===== config.mk =====
export PLATFORM = asap7
export DESIGN_NAME = ram_rw_ctrl
export DESIGN_NICKNAME = d
export VERILOG_FILES = /design/src/rtl/ram_rw_ctrl.sv
export SDC_FILE = /design/constraint.sdc
export NUM_CORES = 1
export LEC_CHECK = 0
export BUFFER_PORTS_ARGS = -buffer_cell BUFx2_ASAP7_75t_R
export CORE_MARGIN = 0.75
export CORE_UTILIZATION = 27
export CORNER = TC
export DETAILED_ROUTE_END_ITERATION = 6
export PLACE_DENSITY = 0.49
export SLEW_MARGIN = 20
export SYNTH_ARGS = -nofsm -noshare
export SYNTH_HDL_FRONTEND = slang
export SYNTH_SLANG_ARGS = --single-unit

===== constraint.sdc =====
# times in ps, capacitances in fF
create_clock -name sys_clk -period 321 [get_ports sys_clk]
set_input_delay 16.05 -clock sys_clk [delete_from_list [all_inputs] [get_ports sys_clk]]
set_output_delay 16.05 -clock sys_clk [all_outputs]
set_load 1 [all_outputs]

===== src/rtl/ram_rw_ctrl.sv =====
// rtl/ram_rw_ctrl.sv - RAM write/read-back self-test controller
// Writes a SEED-offset address pattern, reads it back and checks it through an RD_LAT-deep compare pipeline.
module ram_rw_ctrl #(
  parameter int ADDR_W = 5,
  parameter int DEPTH  = 32,
  parameter int DATA_W = 8,
  parameter int SEED   = 0,
  parameter int RD_LAT = 1
) (
  input  logic              sys_clk,
  input  logic              sys_rst_n,
  input  logic              start,
  output logic              ram_en,
  output logic              ram_we,
  output logic [ADDR_W-1:0] ram_addr,
  output logic [DATA_W-1:0] ram_wdata,
  input  logic [DATA_W-1:0] ram_rdata,
  output logic              busy,
  output logic              done,
  output logic              error,
  output logic [7:0]        err_cnt,
  output logic [ADDR_W-1:0] err_addr
);

  typedef enum logic [2:0] {IDLE, WRITE, READ, DRAIN, FIN} state_t;

  localparam logic [ADDR_W-1:0] LAST_ADDR  = ADDR_W'(DEPTH - 1);
  localparam logic [ADDR_W-1:0] LAST_DRAIN = ADDR_W'(RD_LAT - 1);
  localparam logic [DATA_W-1:0] SEED_V     = DATA_W'(SEED);

  function automatic logic [DATA_W-1:0] pattern(input logic [ADDR_W-1:0] a);
    return SEED_V + DATA_W'(a);
  endfunction

  state_t                         state_q, state_d;
  logic [ADDR_W-1:0]              addr_q, addr_d, addr_inc;
  logic                           en_q, en_d, we_q, we_d;
  logic [DATA_W-1:0]              wdata_q, wdata_d;
  logic                           busy_q, busy_d, done_q, done_d;
  logic                           error_q, error_d;
  logic [7:0]                     err_cnt_q, err_cnt_d;
  logic [ADDR_W-1:0]              err_addr_q, err_addr_d;
  logic [RD_LAT-1:0]              vld_q, vld_d;
  logic [RD_LAT-1:0][ADDR_W-1:0]  pa_q, pa_d;
  logic [RD_LAT-1:0][DATA_W-1:0]  pe_q, pe_d;

  assign addr_inc = addr_q + ADDR_W'(1);

  always_comb begin
    state_d    = state_q;
    addr_d     = '0;
    en_d       = 1'b0;
    we_d       = 1'b0;
    wdata_d    = '0;
    busy_d     = 1'b1;
    done_d     = 1'b0;
    error_d    = error_q;
    err_cnt_d  = err_cnt_q;
    err_addr_d = err_addr_q;

    // Each read carries its address and expected word until its data returns.
    vld_d    = '0;
    pa_d     = '0;
    pe_d     = '0;
    vld_d[0] = (state_q == READ);
    pa_d[0]  = addr_q;
    pe_d[0]  = pattern(addr_q);
    for (int i = 1; i < RD_LAT; i++) begin
      vld_d[i] = vld_q[i-1];
      pa_d[i]  = pa_q[i-1];
      pe_d[i]  = pe_q[i-1];
    end

    if (vld_q[RD_LAT-1] && (ram_rdata != pe_q[RD_LAT-1])) begin
      error_d = 1'b1;
      if (err_cnt_q != 8'hFF) err_cnt_d = err_cnt_q + 8'd1;
      if (!error_q) err_addr_d = pa_q[RD_LAT-1];
    end

    case (state_q)
      IDLE: begin
        busy_d = 1'b0;
        if (start) begin
          state_d    = WRITE;
          en_d       = 1'b1;
          we_d       = 1'b1;
          wdata_d    = pattern(ADDR_W'(0));
          busy_d     = 1'b1;
          error_d    = 1'b0;
          err_cnt_d  = '0;
          err_addr_d = '0;
        end
      end
      WRITE: begin
        en_d = 1'b1;
        if (addr_q == LAST_ADDR) begin
          state_d = READ;
        end else begin
          we_d    = 1'b1;
          addr_d  = addr_inc;
          wdata_d = pattern(addr_inc);
        end
      end
      READ: begin
        if (addr_q == LAST_ADDR) begin
          state_d = DRAIN;
        end else begin
          en_d   = 1'b1;
          addr_d = addr_inc;
        end
      end
      DRAIN: begin
        if (addr_q == LAST_DRAIN) begin
          state_d = FIN;
          done_d  = 1'b1;
        end else begin
          addr_d = addr_inc;
        end
      end
      FIN: begin
        state_d = IDLE;
        busy_d  = 1'b0;
      end
      default: begin
        state_d = IDLE;
        busy_d  = 1'b0;
      end
    endcase
  end

  always_ff @(posedge sys_clk or negedge sys_rst_n) begin
    if (!sys_rst_n) begin
      state_q    <= IDLE;
      addr_q     <= '0;
      en_q       <= 1'b0;
      we_q       <= 1'b0;
      wdata_q    <= '0;
      busy_q     <= 1'b0;
      done_q     <= 1'b0;
      error_q    <= 1'b0;
      err_cnt_q  <= '0;
      err_addr_q <= '0;
      vld_q      <= '0;
      pa_q       <= '0;
      pe_q       <= '0;
    end else begin
      state_q    <= state_d;
      addr_q     <= addr_d;
      en_q       <= en_d;
      we_q       <= we_d;
      wdata_q    <= wdata_d;
      busy_q     <= busy_d;
      done_q     <= done_d;
      error_q    <= error_d;
      err_cnt_q  <= err_cnt_d;
      err_addr_q <= err_addr_d;
      vld_q      <= vld_d;
      pa_q       <= pa_d;
      pe_q       <= pe_d;
    end
  end

  assign ram_en    = en_q;
  assign ram_we    = we_q;
  assign ram_addr  = addr_q;
  assign ram_wdata = wdata_q;
  assign busy      = busy_q;
  assign done      = done_q;
  assign error     = error_q;
  assign err_cnt   = err_cnt_q;
  assign err_addr  = err_addr_q;

endmodule


# After elaboration in Yosys (flattened, before gate mapping)
# Index checks and enable logic that the tools add are counted.
[totals]
reg_bits = 40
input_bits = 11
out_inout_bits = 31
elab_cells = 58
[classes]
n_reduce_logical = 6
n_eq_ne = 10
mux = 28
addsub = 2
[op_table]
columns = ["op", "n"]
rows = [
  ["5-bit 2-to-1 mux", 8],
  ["8-bit 2-to-1 mux", 4],
  ["3-bit 2-to-1 mux", 4],
  ["3-bit one-hot mux with 4 select lines", 1],
  ["5-bit one-hot mux with 2 select lines", 1],
  ["8-bit by 1-bit adder with 8-bit output, second input constant", 1],
  ["8-bit by 5-bit != test with 1-bit output", 1],
  ["8-bit != test, second input constant", 1],
  ["1-bit 2-to-1 mux", 7],
  ["3-bit by 2-bit == test with 1-bit output, second input constant", 2],
  ["2-bit != test, second input constant", 3],
  ["5-bit by 1-bit adder with 5-bit output, second input constant", 1],
  ["5-bit == test, second input constant", 1],
  ["5-bit logical NOT", 1],
  ["1-bit one-hot mux with 2 select lines", 2],
  ["4-bit AND reduction", 1],
  ["3-bit by 1-bit == test with 1-bit output, second input constant", 1],
  ["3-bit logical NOT", 1],
  ["1-bit one-hot mux with 3 select lines", 1],
  ["3-bit OR reduction", 1],
  ["2-bit by 1-bit != test with 1-bit output, second input constant", 1],
  ["2-bit OR reduction", 1],
  ["1-bit logical AND", 1],
]

# Depth between registers and ports, before layout
[depth]
depth_word = 5
ltp_mapped = 6
depth_no_buf = 5

# Worst setup path after synthesis
# No wires, ideal clock.
[synth_timing]
path_kind = "reg-to-reg"
start = "reg addr_q[0] (netlist: ram_addr[0])"
end = "reg state_q[1]"
arrival_ps = 231.6
slack_ps = 70.9
setup_ps = 18.5
required_ps = 302.5
period_less_slack_ps = 250.1
stages_incl_launch_ff = 6
path_cell_list = "DFFASRHQNx1 -> OR5x2 -> OR2x2 -> AO21x2 -> XNOR2x1 -> AND2x4"
[synth_between]
elab_chain_len = 3
elab_cells_between_ends = 6
cone_classes = "eq/ne (4); reduce/logical (2)"
[synth_rtl]
columns = ["item", "line", "source"]
rows = [
  ["start, declared", "36", "logic [ADDR_W-1:0] addr_q, addr_d, addr_inc;"],
  ["start signal, assigned", "148", "addr_q <= addr_d;"],
  ["5-bit == test / 5-bit logical NOT (equally long branches)", "96, 105, 113", ""],
  ["2-bit != test (no source line) / 2-bit by 1-bit != test with 1-bit output (equally long branches)", "-", ""],
  ["4-bit AND reduction (no source line) (*)", "-", ""],
  ["end signal, assigned", "147", "state_q <= state_d;"],
  ["end, declared", "35", "state_t state_q, state_d;"],
]
# Every way passes the cells marked *; elsewhere a longest branch is shown, timed or not.
# A chain may end at the register's enable or synchronous reset.

# Worst setup path in the final report
# Same ends and word-level chain as after synthesis.

==> results.md <==
- The DRC violation count after routing is 0.
- Dividing the detail-routed wire length by the instance count gives 1.456 um.
- The overall fraction of global-route tracks in use is 4.775%.
- The TritonCTS buffer count is 5.
- The total core area is 96.05 um2.
- The count of buffers added by post-CTS timing repair for setup is 0.
- Clock-pin slew was measured on the worst setup and hold paths at 41 ps.
- The achievable frequency is 3696 MHz.
- The worst slew margin relative to its limit is 48.36%.
- 0 antenna diodes ended up in the layout.
- The max-slew violation total from the final report is 0.
- The final cell count without fillers is 331.
- Wire segments on M4 add up to 23 um in the final route.
- Broken down by cell family, the worst path's largest delay share belongs to simple AND/OR/NAND/NOR gates.
- The floorplan step set the die width to 11.41 um.
- At the worst endpoint, the required time is 360 ps.
- The sum of overflow across all layers after global routing is 0.
- For this run, the number of Yosys warnings is 1.
- Dividing total power by cell area gives a power density of 16650 mW/mm2.
- In the final timing run, aggregate negative setup slack is 0 ps.
- Cells fill 34.82% of the core in the end.
- The routed via count is 1772.
- Post-CTS repair changed the size of 0 cells.
- The number of clock sinks seen by CTS is 37.
- Summed over all layers, the routed wires come to 482 um.
- The wire length of the first global-routing pass is 815 um.
- The CTS tree is built.
- The cell count after synthesis came out at 178.
- The total instance count after detailed placement is 321.
- Detailed placement finished with a half-perimeter wire length of 362 um.
- The largest single stage delay on the critical path is 86 ps.
- In this run, synthesis produced a sequential element count of 37.
- For the pin with the worst max-slew slack, the measured transition is 165.2 ps.
- The data arrival time of the critical path is 309 ps.
- In this run the remaining antenna-violating nets after routing total 0.
- Relative to the synthesized area, the layout overhead comes to 26.25%.
- The later pin in the worst-skew pair is clocked with a latency of 56 ps.
- The final layout contains 269 nets.
- The total count of hold-check failures in the final report is 0.
- The ratio of routed vias to standard cells is 5.353.
- The maximum count of clock buffers along a single path is 2.
- The routability congestion estimate from global placement is 0.4869.
- The pin count of the biggest net entering global routing is 38.
- On the final layout, the worst clock skew is 5.978 ps.
- In this run the cell area measured after placement is 32.67 um2.
- The post-synthesis async set-or-reset flop share is 100.0%.
- The signal on the critical path passes through OR5x2, OR2x2, AO21x2, XNOR2x1, AND2x4.
- The static leakage is 21.24 nW.
- Summing every instance area after synthesis gives 26.49 um2.
- The most used flip-flop cell after synthesis is DFFASRHQNx1.
- The path type of the worst min-delay path is in -> async.
- Setup violations remaining at the end of the flow were counted as 0.
- In this run the worst path has a maximum fanout of 7.
- The type of the worst setup path is reg -> reg.
- The share of the Yosys chip area taken by registers is 52.94%.
- The vertical die dimension is 11.41 um.
- The number of iterations in the first detailed-routing pass is 3.
- The layout cell share with drive strength beyond 1 is 32.82%.
- Setup repair after global routing left no endpoint under its margin.
- The port buffer count is 38.
- For this block, wires on M2 add up to 199 um.
- The worst voltage drop across the vdd grid is 3.794 mV.
- Counting the fill cells in the layout gives 519.
- The routed length on M3 is 243 um.
- For this configuration, the core starts out at a cell density of 27.58%.
- The final period demand of the worst path is 270.6 ps.
- The capturing element type of the critical path is a register.
- The number of H-tree branching levels is 2.
- The max-cap check violation count is 0.
- In this run, the number of DRC markers left after iteration 0 of detailed routing was 71.
- 42 I/O pins were placed.
- After routing the design area is 33.45 um2.
- The tree is rooted in a BUFx2.
- The number of global-route vias before repair is 1695.
- The run finished with clean final reports.
- Together, buffers and inverters on the worst path number 0.
- The synthesized netlist contains 35 unique library cells.
- The die covers 130.1 um2.
- The part of the cycle the worst path needs is 84.29%.
- The average cell area after synthesis is 0.1488 um2.
- The worst-path cell with the longest stage delay is DFFASRHQNx1.
- STA classifies the critical path startpoint as a register.
- The number of core rows is 36.
-- area by class of cell --
cell class	count	area, um2	area share [%]
clock buffers	5	0.3645	1.090
tie cells	40	1.750	5.231
well taps	72	2.100	6.277
multi-input cells	93	10.13	30.30
repair buffers	42	3.091	9.242
inverters	39	1.720	5.144
flip-flops and latches	37	14.03	41.94
clock inverters	3	0.2624	0.7847
-- state kept, by name (all words and copies together), names as in the netlist --
register / flops
err_cnt: 8
err_addr: 5
pe_q: 5
ram_addr: 5
ram_wdata: 5
state_q: 3
busy: 1
done: 1
error: 1
ram_en: 1
ram_we: 1
vld_q: 1
-- layout by cell type, fill, tap and decap left out, types with 2 or more instances in the layout --
master / n
AND2x2: 7
AND3x1: 12
AND4x1: 2
AO21x1: 5
BUFx2: 45
BUFx3: 2
DFFASRHQNx1: 37
INVx1: 38
NAND2x1: 7
NOR2x1: 6
OA211x2: 10
OA21x2: 2
OAI21x1: 3
OR2x2: 3
OR3x1: 8
OR4x1: 6
TIEHIx1: 37
TIELOx1: 3
XNOR2x2: 4
XOR2x1: 4
-- worst reg2reg max path, stage delays in order, from the launching register on --
cell and delay [ps]:
DFFASRHQNx1 86, OR5x2 73, OR2x2 31, AO21x2 27, XNOR2x1 14, AND2x4 22
-- per-stage QoR --
stage                     worst slack [ps]  total power [mW]  hold WS, ps
after floorplan                      70.87            0.4216       -5.113
after global placement               64.99            0.4916        51.34
after detailed placement             61.91            0.4916        51.98
after CTS                            52.04            0.5631        3.724
after global routing                 44.09            0.5822        5.775
final                                50.44            0.5569        1.361
-- per-layer routing --
| metal | global-route usage [%] | part of all wire (%) |
|---|---|---|
| M3 | 9.614 | 50 |
| M5 | 1.435 | 3.3 |
| M6 | 0 | 0 |
| M4 | 1.564 | 4.8 |
| M7 | 0 | 0 |
| M2 | 10.67 | 41 |
-- path summary, 6_finish.rpt --
check	startpoint	end	slack (ps)	cells after the start
max in group asynchronous	sys_rst_n	state_q[2]	283	2
min	sys_rst_n	err_addr[1]	1	2
min reg2reg	ram_addr[2]	pe_q[2]	64	1
min in group sys_clk	start	err_cnt[7]	14	4
max	ram_addr[0]	state_q[1]	50	5
max reg2reg	ram_addr[0]	state_q[1]	50	5
-- kinds of logic after synthesis --
kind of cell	count (synthesis)	share of synthesized area (%)
buffers and inverters	46	8.476
DFF	37	52.94
AOI/OAI and AO/OA	26	11.56
other	2	0.3302
adders and majority gates	1	0.5504
and+or+nand+nor	56	19.81
xor gates and xnor gates	10	6.329
-- cells in the mapped netlist, types with 2 or more instances --
cell         number  area (um2)
INVx1            38       1.662
DFFASRHQNx1      37       14.03
AND3x1           12       1.050
OA211x2          10       1.166
OR3x1             8      0.6998
AND2x2            7      0.6124
NAND2x1           7      0.6124
BUFx2             6      0.4374
NOR2x1            6      0.5249
OR4x1             6      0.6124
AO21x1            5      0.4374
XNOR2x2           4      0.6415
XOR2x1            4      0.6998
OAI21x1           3      0.3499
OR2x2             3      0.2624
AND4x1            2      0.2041
OA21x2            2      0.2041
-- timing repair --
action / 4_1_cts / 5_1_grt
hold endpoints to repair: 38 / 0
endpoints found under the setup margin: 0 / 0
hold buffers: 2 / 0
-- power by group --
| part | total (mW) | switching, mW | internal [mW] |
|---|---|---|---|
| registers | 0.239 | 0.0437 | 0.195 |
| logic | 0.245 | 0.109 | 0.136 |
| clock network | 0.0724 | 0.0516 | 0.0208 |
| total | 0.557 | 0.204 | 0.352 |
(Power assumes the default switching activity.)
